[config.mk]
export PLATFORM = asap7
export DESIGN_NAME = ss_scan_decode
export DESIGN_NICKNAME = d
export VERILOG_FILES = /design/src/rtl/ss_pkg.sv /design/src/rtl/ss_seg_decode.sv /design/src/rtl/ss_scan_decode.sv
export SDC_FILE = /design/constraint.sdc
export NUM_CORES = 1
export LEC_CHECK = 0
export ABC_AREA = 1
export BUFFER_PORTS_ARGS = -buffer_cell BUFx4_ASAP7_75t_R
export CAP_MARGIN = 10
export CORE_AREA = 2.5 2.5 14.2 14.4
export CORNER = TC
export DETAILED_ROUTE_END_ITERATION = 10
export DIE_AREA = 0 0 16.7 16.9
export PLACE_DENSITY = 0.73
export SYNTH_ARGS = -nofsm -noshare
export SYNTH_HDL_FRONTEND = slang
export SYNTH_SLANG_ARGS = --single-unit
[constraint.sdc]
# times in ps, capacitances in fF
create_clock -name clk -period 300 [get_ports clk]
set_input_delay 0 -clock clk [delete_from_list [all_inputs] [get_ports clk]]
set_output_delay 0 -clock clk [all_outputs]
set_load 2 [all_outputs]
[src/rtl/ss_pkg.sv]
// ss_pkg: shared definitions for the 7-segment scan decoder.
//   SEG_0..SEG_F : active-low segment patterns, bit order g..a (bit0 = a).
//   state_t      : digit qualification FSM states.
//   seg_to_nib   : pattern -> {valid, nibble}; unknown patterns give {0, 4'h0}.
package ss_pkg;

  localparam logic [6:0] SEG_0 = 7'h40;
  localparam logic [6:0] SEG_1 = 7'h79;
  localparam logic [6:0] SEG_2 = 7'h24;
  localparam logic [6:0] SEG_3 = 7'h30;
  localparam logic [6:0] SEG_4 = 7'h19;
  localparam logic [6:0] SEG_5 = 7'h12;
  localparam logic [6:0] SEG_6 = 7'h02;
  localparam logic [6:0] SEG_7 = 7'h78;
  localparam logic [6:0] SEG_8 = 7'h00;
  localparam logic [6:0] SEG_9 = 7'h10;
  localparam logic [6:0] SEG_A = 7'h08;
  localparam logic [6:0] SEG_B = 7'h03;
  localparam logic [6:0] SEG_C = 7'h46;
  localparam logic [6:0] SEG_D = 7'h21;
  localparam logic [6:0] SEG_E = 7'h06;
  localparam logic [6:0] SEG_F = 7'h0E;

  typedef enum logic [1:0] {
    BLANK  = 2'd0,
    SETTLE = 2'd1,
    HELD   = 2'd2
  } state_t;

  function automatic logic [4:0] seg_to_nib(input logic [6:0] seg);
    logic [4:0] r;
    r = 5'b0;
    case (seg)
      SEG_0:   r = {1'b1, 4'h0};
      SEG_1:   r = {1'b1, 4'h1};
      SEG_2:   r = {1'b1, 4'h2};
      SEG_3:   r = {1'b1, 4'h3};
      SEG_4:   r = {1'b1, 4'h4};
      SEG_5:   r = {1'b1, 4'h5};
      SEG_6:   r = {1'b1, 4'h6};
      SEG_7:   r = {1'b1, 4'h7};
      SEG_8:   r = {1'b1, 4'h8};
      SEG_9:   r = {1'b1, 4'h9};
      SEG_A:   r = {1'b1, 4'hA};
      SEG_B:   r = {1'b1, 4'hB};
      SEG_C:   r = {1'b1, 4'hC};
      SEG_D:   r = {1'b1, 4'hD};
      SEG_E:   r = {1'b1, 4'hE};
      SEG_F:   r = {1'b1, 4'hF};
      default: r = 5'b0;
    endcase
    return r;
  endfunction

endpackage

[src/rtl/ss_seg_decode.sv]
// ss_seg_decode: combinational active-low 7-segment pattern to hex nibble.
//   seg_n [6:0] in  : segment pattern, bit0 = a .. bit6 = g, active-low
//   nib   [3:0] out : decoded nibble (0 when the pattern is not a hex glyph)
//   valid       out : pattern is one of the 16 hex glyphs
module ss_seg_decode
  import ss_pkg::*;
(
  input  logic [6:0] seg_n,
  output logic [3:0] nib,
  output logic       valid
);

  always_comb begin
    {valid, nib} = seg_to_nib(seg_n);
  end

endmodule

[src/rtl/ss_scan_decode.sv]
// ss_scan_decode: samples a multiplexed active-low 7-segment bus, qualifies
// each digit for stability, decodes it and assembles a frame word.
//   clk, rst          : clock, synchronous active-high reset
//   seg_n [6:0]       : segment lines, active-low, bit0 = a .. bit6 = g
//   dig_n [DIGITS-1:0]: digit selects, active-low, bit k = digit k (k=0 is LS nibble)
//   value             : last complete frame, 4 bits per digit
//   frame_valid       : one-cycle pulse when value/digit_err/err update
//   err               : some digit of the published frame was undecodable
//   digit_err         : per-digit undecodable flags of the published frame
// Optional (macro SS_SCAN_DECODE_DP_EN):
//   dp_n              : active-low decimal point, synchronized with seg_n
//   dp [DIGITS-1:0]   : captured decimal points, published with value
// Output protocol: there is no backpressure. frame_valid is a single-cycle
// strobe; value, digit_err, err (and dp) change only on that cycle and then
// hold until the next frame, so a consumer samples them when frame_valid=1.
// The FSM state is held in `state` (type state_t) for observation.
module ss_scan_decode
  import ss_pkg::*;
#(
  parameter int DIGITS     = 4,
  parameter int STABLE_CYC = 4
) (
  input  logic                  clk,
  input  logic                  rst,
  input  logic [6:0]            seg_n,
  input  logic [DIGITS-1:0]     dig_n,
`ifdef SS_SCAN_DECODE_DP_EN
  input  logic                  dp_n,
  output logic [DIGITS-1:0]     dp,
`endif
  output logic [4*DIGITS-1:0]   value,
  output logic                  frame_valid,
  output logic                  err,
  output logic [DIGITS-1:0]     digit_err
);

  localparam logic [7:0] STABLE_THR = 8'(STABLE_CYC);

  // Two-flop synchronizers (q1 -> s) plus the previous synchronized sample (p).
  logic [6:0]        seg_q1, seg_s, seg_p;
  logic [DIGITS-1:0] dig_q1, dig_s, dig_p;
`ifdef SS_SCAN_DECODE_DP_EN
  logic              dp_q1, dp_s, dp_p;
  logic [DIGITS-1:0] dpc;
`endif

  state_t            state, state_n;
  logic [7:0]        cnt, cnt_n;
  logic              capture;
  logic              single;
  logic              changed;
  logic [DIGITS-1:0] seen;
  logic [4*DIGITS-1:0] nib;
  logic [DIGITS-1:0] derr;
  logic              frame_done;
  logic [3:0]        dec_nib;
  logic              dec_valid;

  ss_seg_decode u_dec (
    .seg_n (seg_s),
    .nib   (dec_nib),
    .valid (dec_valid)
  );

  always_comb begin
    single     = $onehot(~dig_s);
    frame_done = &seen;
`ifdef SS_SCAN_DECODE_DP_EN
    changed = (seg_s != seg_p) || (dig_s != dig_p) || (dp_s != dp_p);
`else
    changed = (seg_s != seg_p) || (dig_s != dig_p);
`endif
  end

  // Next-state logic. cnt counts identical consecutive samples of a single-select
  // pattern, including the one that entered SETTLE.
  always_comb begin
    state_n = state;
    cnt_n   = cnt;
    capture = 1'b0;
    case (state)
      BLANK: begin
        cnt_n = 8'd0;
        if (single) begin
          state_n = SETTLE;
          cnt_n   = 8'd1;
        end
      end
      SETTLE: begin
        if (!single) begin
          state_n = BLANK;
          cnt_n   = 8'd0;
        end else if (changed) begin
          cnt_n = 8'd1;
        end else begin
          cnt_n = (cnt == 8'hFF) ? cnt : 8'(cnt + 8'd1);
          if (cnt_n >= STABLE_THR) begin
            capture = 1'b1;
            state_n = HELD;
          end
        end
      end
      HELD: begin
        if (changed) begin
          if (single) begin
            state_n = SETTLE;
            cnt_n   = 8'd1;
          end else begin
            state_n = BLANK;
            cnt_n   = 8'd0;
          end
        end
      end
      default: begin
        state_n = BLANK;
        cnt_n   = 8'd0;
      end
    endcase
  end

  always_ff @(posedge clk) begin
    if (rst) begin
      seg_q1      <= '1;
      seg_s       <= '1;
      seg_p       <= '1;
      dig_q1      <= '1;
      dig_s       <= '1;
      dig_p       <= '1;
      state       <= BLANK;
      cnt         <= 8'd0;
      seen        <= '0;
      nib         <= '0;
      derr        <= '0;
      value       <= '0;
      frame_valid <= 1'b0;
      err         <= 1'b0;
      digit_err   <= '0;
`ifdef SS_SCAN_DECODE_DP_EN
      dp_q1       <= 1'b1;
      dp_s        <= 1'b1;
      dp_p        <= 1'b1;
      dpc         <= '0;
      dp          <= '0;
`endif
    end else begin
      seg_q1      <= seg_n;
      seg_s       <= seg_q1;
      seg_p       <= seg_s;
      dig_q1      <= dig_n;
      dig_s       <= dig_q1;
      dig_p       <= dig_s;
      state       <= state_n;
      cnt         <= cnt_n;
      frame_valid <= frame_done;
`ifdef SS_SCAN_DECODE_DP_EN
      dp_q1       <= dp_n;
      dp_s        <= dp_q1;
      dp_p        <= dp_s;
`endif
      // Publish uses the collected nibbles from before this edge's capture.
      if (frame_done) begin
        value     <= nib;
        digit_err <= derr;
        err       <= |derr;
`ifdef SS_SCAN_DECODE_DP_EN
        dp        <= dpc;
`endif
      end
      // A capture on the publishing edge starts the next frame's seen set.
      for (int k = 0; k < DIGITS; k++) begin
        if (capture && !dig_s[k]) begin
          nib[4*k +: 4] <= dec_valid ? dec_nib : 4'h0;
          derr[k]       <= !dec_valid;
          seen[k]       <= 1'b1;
`ifdef SS_SCAN_DECODE_DP_EN
          dpc[k]        <= ~dp_s;
`endif
        end else if (frame_done) begin
          seen[k] <= 1'b0;
        end
      end
    end
  end

endmodule
==> flow_summary.json, run 1 <==
{
  "synth_comb_area_leader": "simple AND/OR/NAND/NOR gates",
  "outcome": "complete, no violations",
  "final_cell_mix": "85 x DFFHQNx1, 64 x INVx1, 60 x NAND2x1, 53 x NOR2x1, 52 x OA21x2",
  "cp_max_fo": 20,
  "crit_type": "reg -> reg",
  "drive_above_1_share_pct": 36.6,
  "p_sw_share_pct": 26.6,
  "place_ws_ps": -0.342,
  "synthAdderAreaFrac_pct": 0,
  "power.share.combinational_pct": 12.4,
  "clockBufferDepth": 2,
  "numCtsBuffers": 9,
  "vias_per_cell": 5.84,
  "synth_xor_area_share_pct": 4.40,
  "dr_wl_m4_um": 64,
  "critical_path_arrival_ps": 348,
  "nets": 596,
  "clkSlewWorstSetupHoldPaths_ps": 26,
  "drc": 0,
  "drt-initial-drc-count": 59,
  "vias": 3936,
  "num_io_pins": 35,
  "wl_mm": 1.02,
  "ys_seq_area_share_pct": 38.2,
  "core_um2": 135,
  "port_buffers": 34,
  "required_ps": 359,
  "fin_ws_ps": 11.8,
  "fill_cells": 670,
  "setup_viol": 0,
  "netlist_instances": 510,
  "final_common_cell": "DFFHQNx1",
  "drt_pre_antenna_iters": 3,
  "diodes": 0,
  "clock_tree.root_cell": "BUFx4",
  "synth_compound_gate_area_share_pct": 18.5,
  "avgSynthCellArea_um2": 0.133,
  "fmax_ghz": 3.47,
  "htree_levels": 3,
  "hold_viol": 0,
  "wl_m2_um": 425,
  "p_per_area_mw_per_mm2": 8400,
  "synth_cell_types": 33,
  "pwr-share-seq_pct": 55.9,
  "fin_crit_ps": 288,
  "total_leakage_power_uw": 0.0719,
  "avgRoutedWirePerCell_um": 1.51,
  "worst_setup_path_start_kind": "register",
  "cp-end-kind": "register",
  "skew_ps": 4.04,
  "ir_drop_mv": 3.08,
  "gp_congestion": 0.560,
  "relSlewSlack_pct": 55.6,
  "cts_tree": "built",
  "grt_pass1_vias": 3848,
  "net-switching-power_uw": 172,
  "gr-total-overflow": 0,
  "initial_core_util_pct": 50.4,
  "yosys_warnings": 1,
  "drtAntennaViolNets": 0,
  "synth_seq_cells": 89,
  "m3_wirelength_um": 505,
  "grt_pass1_wl_mm": 1.72,
  "cts.sinks": 89,
  "synthSimpleGateAreaFrac_pct": 29.0,
  "syn_area_um2": 67.9,
  "syn_nets": 523,
  "cap_violations": 0,
  "hold_slack_ps": 12.5,
  "tightestPinTransition_ps": 142,
  "rows": 43,
  "reg2reg_slack_ps": 12,
  "hold_class": "in -> reg",
  "clkLatencyLatePin_ps": 65,
  "die_w_um": 16.7,
  "fp.dieArea_um2": 282,
  "syn_to_final_growth_pct": 13.6,
  "dp_hpwl_um": 781,
  "p_int_uw": 476,
  "fin_crit_sh_pct": 96.1,
  "maxSlewViolCount": 0,
  "track_usage_pct": 4.64,
  "grt_max_degree": 39,
  "dieHeight_um": 16.9,
  "p_clk_share_pct": 31.7
}
==> power by group through the flow <==
stage / clock (µW) / combinational, µW / sequential (µW)
floorplan: 0 / 66.9 / 374
global placement: 0 / 69.7 / 377
detailed placement: 0 / 70.3 / 377
CTS: 209 / 77.6 / 362
global route: 221 / 83.8 / 363
finish: 206 / 80.1 / 362
==> routing by layer <==
metal	up-vias	share of wire (%)	global-route usage (%)
M4	15	6.3	1.67
M6	0	0	0
M1	1729	-	-
M5	0	2.0	1.51
M3	97	50	9.39
M2	2095	42	9.91
M7	-	0	0
==> cell usage after synthesis (all sizes together) <==
master / number / area share (%)
AND2: 4 / 0.52
AND3: 4 / 0.52
AND4: 2 / 0.30
AO21: 7 / 0.90
AOI21: 29 / 5.0
AOI221: 1 / 0.30
BUF: 29 / 4.8
DFFHQN: 89 / 38
INV: 74 / 5.1
NAND2: 67 / 9.2
NAND3: 27 / 6.6
NOR2: 58 / 7.8
NOR3: 8 / 2.1
OA21: 52 / 7.8
OA211: 1 / 0.17
OAI21: 25 / 4.3
OR2: 12 / 1.5
OR3: 1 / 0.13
OR4: 2 / 0.30
XNOR2: 10 / 2.4
XOR2: 8 / 2.0
==> final timing paths <==
path                   from         to  depth (start not counted)
setup / recovery     cnt[0]    nib[14]                         10
hold / removal     dig_n[3]  dig_q1[3]                          5
setup reg to reg     cnt[0]    nib[14]                         10
hold reg to reg   seg_q1[3]   seg_s[3]                          1
==> sequential cells by signal, summed over array words and instances, names as in the netlist <==
name	count
dig_s	4
derr	4
value	16
dig_p	4
nib	16
seg_p	7
seen	4
state	2
seg_q1	7
seg_s	7
err	1
cnt	8
dig_q1	4
digit_err	4
frame_valid	1
==> worst max-delay path, cell delays in order (launching register included) <==
cell and delay [ps]:
DFFHQNx1 68, NOR2x2 27, NAND2x2 22, NOR2x1 23, NOR2x1 22, INVx1 14, NOR2x1 14, NOR3x1 18
BUFx10 35, NAND3x1 21, AOI21x1 12
==> metrics by stage <==
| step | TNS [ps] | cell area, µm² | instances | power (µW) | utilization, % |
|---|---|---|---|---|---|
| 2_1_floorplan | 0 | 67.9 | 510 | 441 | - |
| 3_3_place_gp | 0 | 72.3 | 618 | 447 | 53.6 |
| 3_5_place_dp | -0.342 | 72.3 | 618 | 448 | 53.6 |
| 4_1_cts | 0 | 76.5 | 668 | 649 | 56.7 |
| 5_1_grt | -2.62 | 77.2 | 674 | 667 | 57.3 |
| 6_report | 0 | 77.2 | 674 | 648 | 57.3 |
==> repair_timing <==
| action | CTS | global route |
|---|---|---|
| endpoints found under the setup margin | 0 | 24 |
| setup buffers | 0 | 6 |
| endpoints found under the hold margin | 13 | 0 |
| hold buffers | 34 | 0 |
| resized for setup | 0 | 6 |
==> cell families after synthesis <==
kind of cell              Yosys count
xor gates and xnor gates           18
buffers and inverters             103
DFF                                89
and+or+nand+nor                   185
AOI/OAI and AO/OA                 115
==> area by class of cell <==
cell class	instances	area (µm²)	share of cell area (%)
Multi-Input combinational cell	318	35.3	45.7
Sequential cell	89	26.0	33.7
Timing Repair Buffer	91	8.19	10.6
Inverter	74	3.48	4.52
Tap cell	86	2.51	3.25
Clock buffer	11	1.24	1.61
Clock inverter	5	0.452	0.586
Note: power is estimated with default switching activity, not from simulation.
==> inputs of run 2 (changes only) <==
CELL_PAD_IN_SITES_DETAIL_PLACEMENT = 1   (was unset)
CELL_PAD_IN_SITES_GLOBAL_PLACEMENT = 2   (was unset)
CORE_AREA = 1 1 14 14.2   (was 2.5 2.5 14.2 14.4)
DIE_AREA = 0 0 15 15.2   (was 0 0 16.7 16.9)
PLACE_DENSITY = 0.84   (was 0.73)
==> flow_summary.json, run 2 (synthesis gave the netlist of run 1 again) <==
{
  "outcome": "complete, no violations",
  "dp_hpwl_um": 796,
  "total_leakage_power_uw": 0.0744,
  "initial_core_util_pct": 40.4,
  "crit_type": "reg -> reg",
  "drt-initial-drc-count": 60,
  "num_io_pins": 35,
  "drt_pre_antenna_iters": 3,
  "dieHeight_um": 15.2,
  "worst_setup_path_start_kind": "register",
  "clockBufferDepth": 2,
  "die_w_um": 15,
  "rsz0062_at_grt": "no",
  "clkSlewWorstSetupHoldPaths_ps": 28,
  "cp_max_fo": 8,
  "syn_to_final_growth_pct": 16.0,
  "cts.sinks": 89,
  "vias_per_cell": 5.71,
  "grt_pass1_wl_mm": 1.83,
  "core_um2": 168,
  "cap_violations": 0,
  "place_ws_ps": 1.29,
  "required_ps": 361,
  "track_usage_pct": 6.19,
  "grt_max_degree": 41,
  "maxSlewViolCount": 0,
  "hold_viol": 0,
  "final_common_cell": "DFFHQNx1",
  "cts_tree": "built",
  "relSlewSlack_pct": 41.4,
  "tns_ps": 0,
  "cp-end-kind": "register",
  "rows": 48,
  "grt_pass1_vias": 4055,
  "fp.dieArea_um2": 228,
  "p_per_area_mw_per_mm2": 8390,
  "skew_ps": 4.44,
  "clock_tree.root_cell": "BUFx4",
  "final_cell_mix": "85 x DFFHQNx1, 64 x INVx1, 60 x NAND2x1, 52 x NOR2x1, 52 x OA21x2",
  "tightestPinTransition_ps": 187,
  "vias": 3982,
  "setup_viol": 0,
  "drive_above_1_share_pct": 38.1,
  "ir_drop_mv": 2.26,
  "critical_path_arrival_ps": 348,
  "hold_class": "in -> reg",
  "fin_crit_sh_pct": 95.8,
  "htree_levels": 3,
  "fmax_ghz": 3.48,
  "numCtsBuffers": 9,
  "clkLatencyLatePin_ps": 65,
  "drc": 0,
  "gr-total-overflow": 0,
  "drtAntennaViolNets": 0,
  "fin_ws_ps": 12.7,
  "wl_mm": 1.08,
  "fin_crit_ps": 287,
  "diodes": 0,
  "nets": 609,
  "top_regs": "nib (16), value (16), cnt (8)",
  "avgRoutedWirePerCell_um": 1.55,
  "gp_congestion": 0.539,
  "port_buffers": 34
}
==> run 2: changes by cell type in the layout (fill, tap and decap cells not counted), sizes merged <==
cell  change
BUF      +15
INV       -2
==> run 2: metrics by stage <==
step | instance area (µm²) | total power (µW) | hold slack [ps] | cells | util, %
after floorplan | 67.9 | 441 | 10.1 | 510 | -
after global placement | 73.2 | 450 | 34.1 | 635 | 43.6
after detailed placement | 73.2 | 451 | 34.2 | 635 | 43.6
after CTS | 77.4 | 663 | 7.85 | 684 | 46.1
after global routing | 78.8 | 682 | 2.21 | 697 | 46.9
final | 78.8 | 661 | 5.60 | 697 | 46.9
==> run 2: layout make-up <==
cell class | count | area (µm²)
Tap cell | 96 | 2.80
Fill cell | 1094 | 89.2
Timing Repair Buffer | 104 | 9.37
Clock buffer | 13 | 1.52
Sequential cell | 89 | 26.0
Multi-Input combinational cell | 318 | 35.3
Clock inverter | 3 | 0.248
Inverter | 74 | 3.48
==> run 2: what timing repair did <==
action	CTS	global route
setup buffers	0	13
hold buffers	33	0
gates resized for setup	1	7
endpoints found under the hold margin	11	0
endpoints found under the setup margin	1	26
pin swaps	0	3
==> run 2: routing by layer <==
metal	track usage, %	vias to the layer above	wire length [µm]
M5	1.92	2	19
M4	2.01	18	53
M3	12.9	75	543
M6	0	0	0
M2	13.3	2133	460
M1	-	1754	-
M7	0	-	0
==> run 2: where the power goes <==
| group | switching, µW | internal, µW | leakage [µW] | total, µW |
|---|---|---|---|---|
| Combinational | 43.5 | 39.4 | 0.0525 | 83.0 |
| Sequential | 6.77 | 355 | 0.0197 | 362 |
| Clock | 120 | 96.0 | 0.00217 | 216 |
==> run 2: final timing paths <==
| kind | to | depth (start not counted) | slack [ps] | start |
|---|---|---|---|---|
| min reg2reg | seg_s[3] | 1 | 43 | seg_q1[3] |
| max reg2reg | cnt[1] | 10 | 13 | seg_s[1] |
| min | derr[3] | 3 | 6 | rst |
| max | cnt[1] | 10 | 13 | seg_s[1] |
==> run 2: critical path: stages (launching register included) <==
cell and delay [ps]:
DFFHQNx2 80, XNOR2x1 37, NAND2x2 18, NOR2x2 14, NAND2x2 14, NOR2x2 16
BUFx3 28, NAND2x2 26, NAND2x1 17, NAND3x1 16, NOR2x1 16
==> inputs of run 3 (changes only) <==
HOLD_SLACK_MARGIN = 10.0   (was unset)
==> flow_summary.json, run 3 (synthesis gave the netlist of run 1 again) <==
{
  "rows": 48,
  "core_um2": 168,
  "total_leakage_power_uw": 0.0750,
  "maxSlewViolCount": 0,
  "track_usage_pct": 6.25,
  "hold_depth": 5,
  "multi_input_area_um2": 35.3,
  "num_io_pins": 35,
  "drive_above_1_share_pct": 39.0,
  "dp_hpwl_um": 796,
  "grt_pass1_wl_mm": 1.85,
  "vias_per_cell": 5.70,
  "gr-total-overflow": 0,
  "diodes": 0,
  "cap_violations": 0,
  "fill_cells": 1097,
  "vias": 4025,
  "seq_area_um2": 26.0,
  "clkSlewWorstSetupHoldPaths_ps": 25,
  "avgRoutedWirePerCell_um": 1.55,
  "rr_startpoint": "seg_s[1]",
  "worst_setup_path_start_kind": "register",
  "top_regs": "nib (16), value (16), cnt (8)",
  "place_area_um2": 73.2,
  "drc": 0,
  "grt_pass1_vias": 4069,
  "tns_ps": 0,
  "wl_mm": 1.09,
  "wl_m2_um": 467,
  "skew_ps": 4.47,
  "port_buffers": 34,
  "clockBufferDepth": 2,
  "final_cell_mix": "85 x DFFHQNx1, 64 x INVx1, 60 x NAND2x1, 52 x NOR2x1, 52 x OA21x2",
  "outcome": "complete, no violations",
  "die_w_um": 15,
  "required_ps": 361,
  "p_per_area_mw_per_mm2": 8350,
  "worstPathCellList": "XNOR2x1, NAND2x2, NOR2x2, NAND2x2, NOR2x2, BUFx3, NAND2x2, NAND2x1, NAND3x1, NOR2x1",
  "cp_slowest_stage_delay_ps": 80,
  "tightestPinTransition_ps": 186,
  "cp_max_fo": 8,
  "nets": 618,
  "m3_wirelength_um": 551,
  "min-delay-start": "seg_n[1]",
  "dieHeight_um": 15.2,
  "syn_to_final_growth_pct": 17.0,
  "fin_crit_ps": 288,
  "grt_max_degree": 41,
  "hold_viol": 0,
  "drtAntennaViolNets": 0,
  "drt-initial-drc-count": 81,
  "cp-end-kind": "register",
  "hold_class": "in -> reg",
  "ir_drop_mv": 2.40,
  "finalInstanceArea_um2": 79.4,
  "dr_wl_m4_um": 55,
  "fp.dieArea_um2": 228,
  "cpMostUsedCell": "NAND2x2",
  "startpoint": "seg_s[1]",
  "cts.sinks": 89,
  "fmax_ghz": 3.48,
  "crit_type": "reg -> reg",
  "final_common_cell": "DFFHQNx1",
  "relSlewSlack_pct": 41.8,
  "numCtsBuffers": 9,
  "drt_pre_antenna_iters": 3,
  "htree_levels": 3,
  "rsz0062_at_grt": "no",
  "initial_core_util_pct": 40.4,
  "cpMaxStageDelayCell": "DFFHQNx2",
  "clkLatencyLatePin_ps": 65,
  "gp_congestion": 0.539,
  "setup_viol": 0,
  "critical_path_arrival_ps": 348,
  "clock_tree.root_cell": "BUFx4",
  "cts_tree": "built",
  "r2r_cells": 10,
  "fin_crit_sh_pct": 95.8
}
==> run 3: where the power goes <==
part | switching [µW] | total (µW) | internal [µW]
sequential | 6.77 | 362 | 355
clock | 120 | 216 | 96.0
combinational | 44.1 | 85.1 | 40.9
total | 171 | 663 | 492
==> run 3: area by class of cell <==
cell class	instances	share of cell area, %
clock inverters	3	0.312
multi-input cells	318	44.5
repair buffers	113	12.6
clock buffers	13	1.91
flip-flops and latches	89	32.7
well taps	96	3.52
inverters	74	4.39
==> run 3: worst max-delay path, delay by kind of cell (launching register included) <==
| family | cells | cell delay (ps) |
|---|---|---|
| and+or+nand+nor | 8 | 136 |
| xor gates and xnor gates | 1 | 37 |
| DFF | 1 | 80 |
| buffers and inverters | 1 | 28 |
==> run 3: routing by layer <==
layer  global-route usage [%]  part of all wire, %  up-vias
M3                       12.9                   50       80
M4                       2.01                  5.0       18
M5                       1.92                  1.7        2
M6                          0                    0        0
M2                       13.6                   43     2153
M1                          -                    -     1772
M7                          0                    0        -
==> run 3: metrics by stage <==
| step | total power [µW] | util [%] | setup slack [ps] | hold slack [ps] | instances |
|---|---|---|---|---|---|
| after detailed placement | 451 | 43.6 | 1.29 | 34.2 | 635 |
| final | 663 | 47.3 | 12.5 | 14.3 | 706 |
| after floorplan | 441 | - | 18.8 | 10.1 | 510 |
| after global placement | 450 | 43.6 | 7.14 | 34.1 | 635 |
| after CTS | 664 | 46.3 | 2.78 | 10.1 | 689 |
| after global routing | 684 | 47.3 | 0.251 | 10.4 | 706 |
==> run 3: worst paths after layout <==
path	to	slack, ps
setup / recovery	cnt[1]	12
hold reg to reg	seg_s[1]	44
hold / removal	seg_q1[1]	14
setup reg to reg	cnt[1]	12
==> run 3: timing repair <==
| action | CTS | global route |
|---|---|---|
| endpoints found under the hold margin | 16 | 4 |
| pin swaps | 0 | 2 |
| gates resized for setup | 1 | 7 |
| hold buffers | 38 | 4 |
| setup buffers | 0 | 13 |
| endpoints found under the setup margin | 1 | 26 |
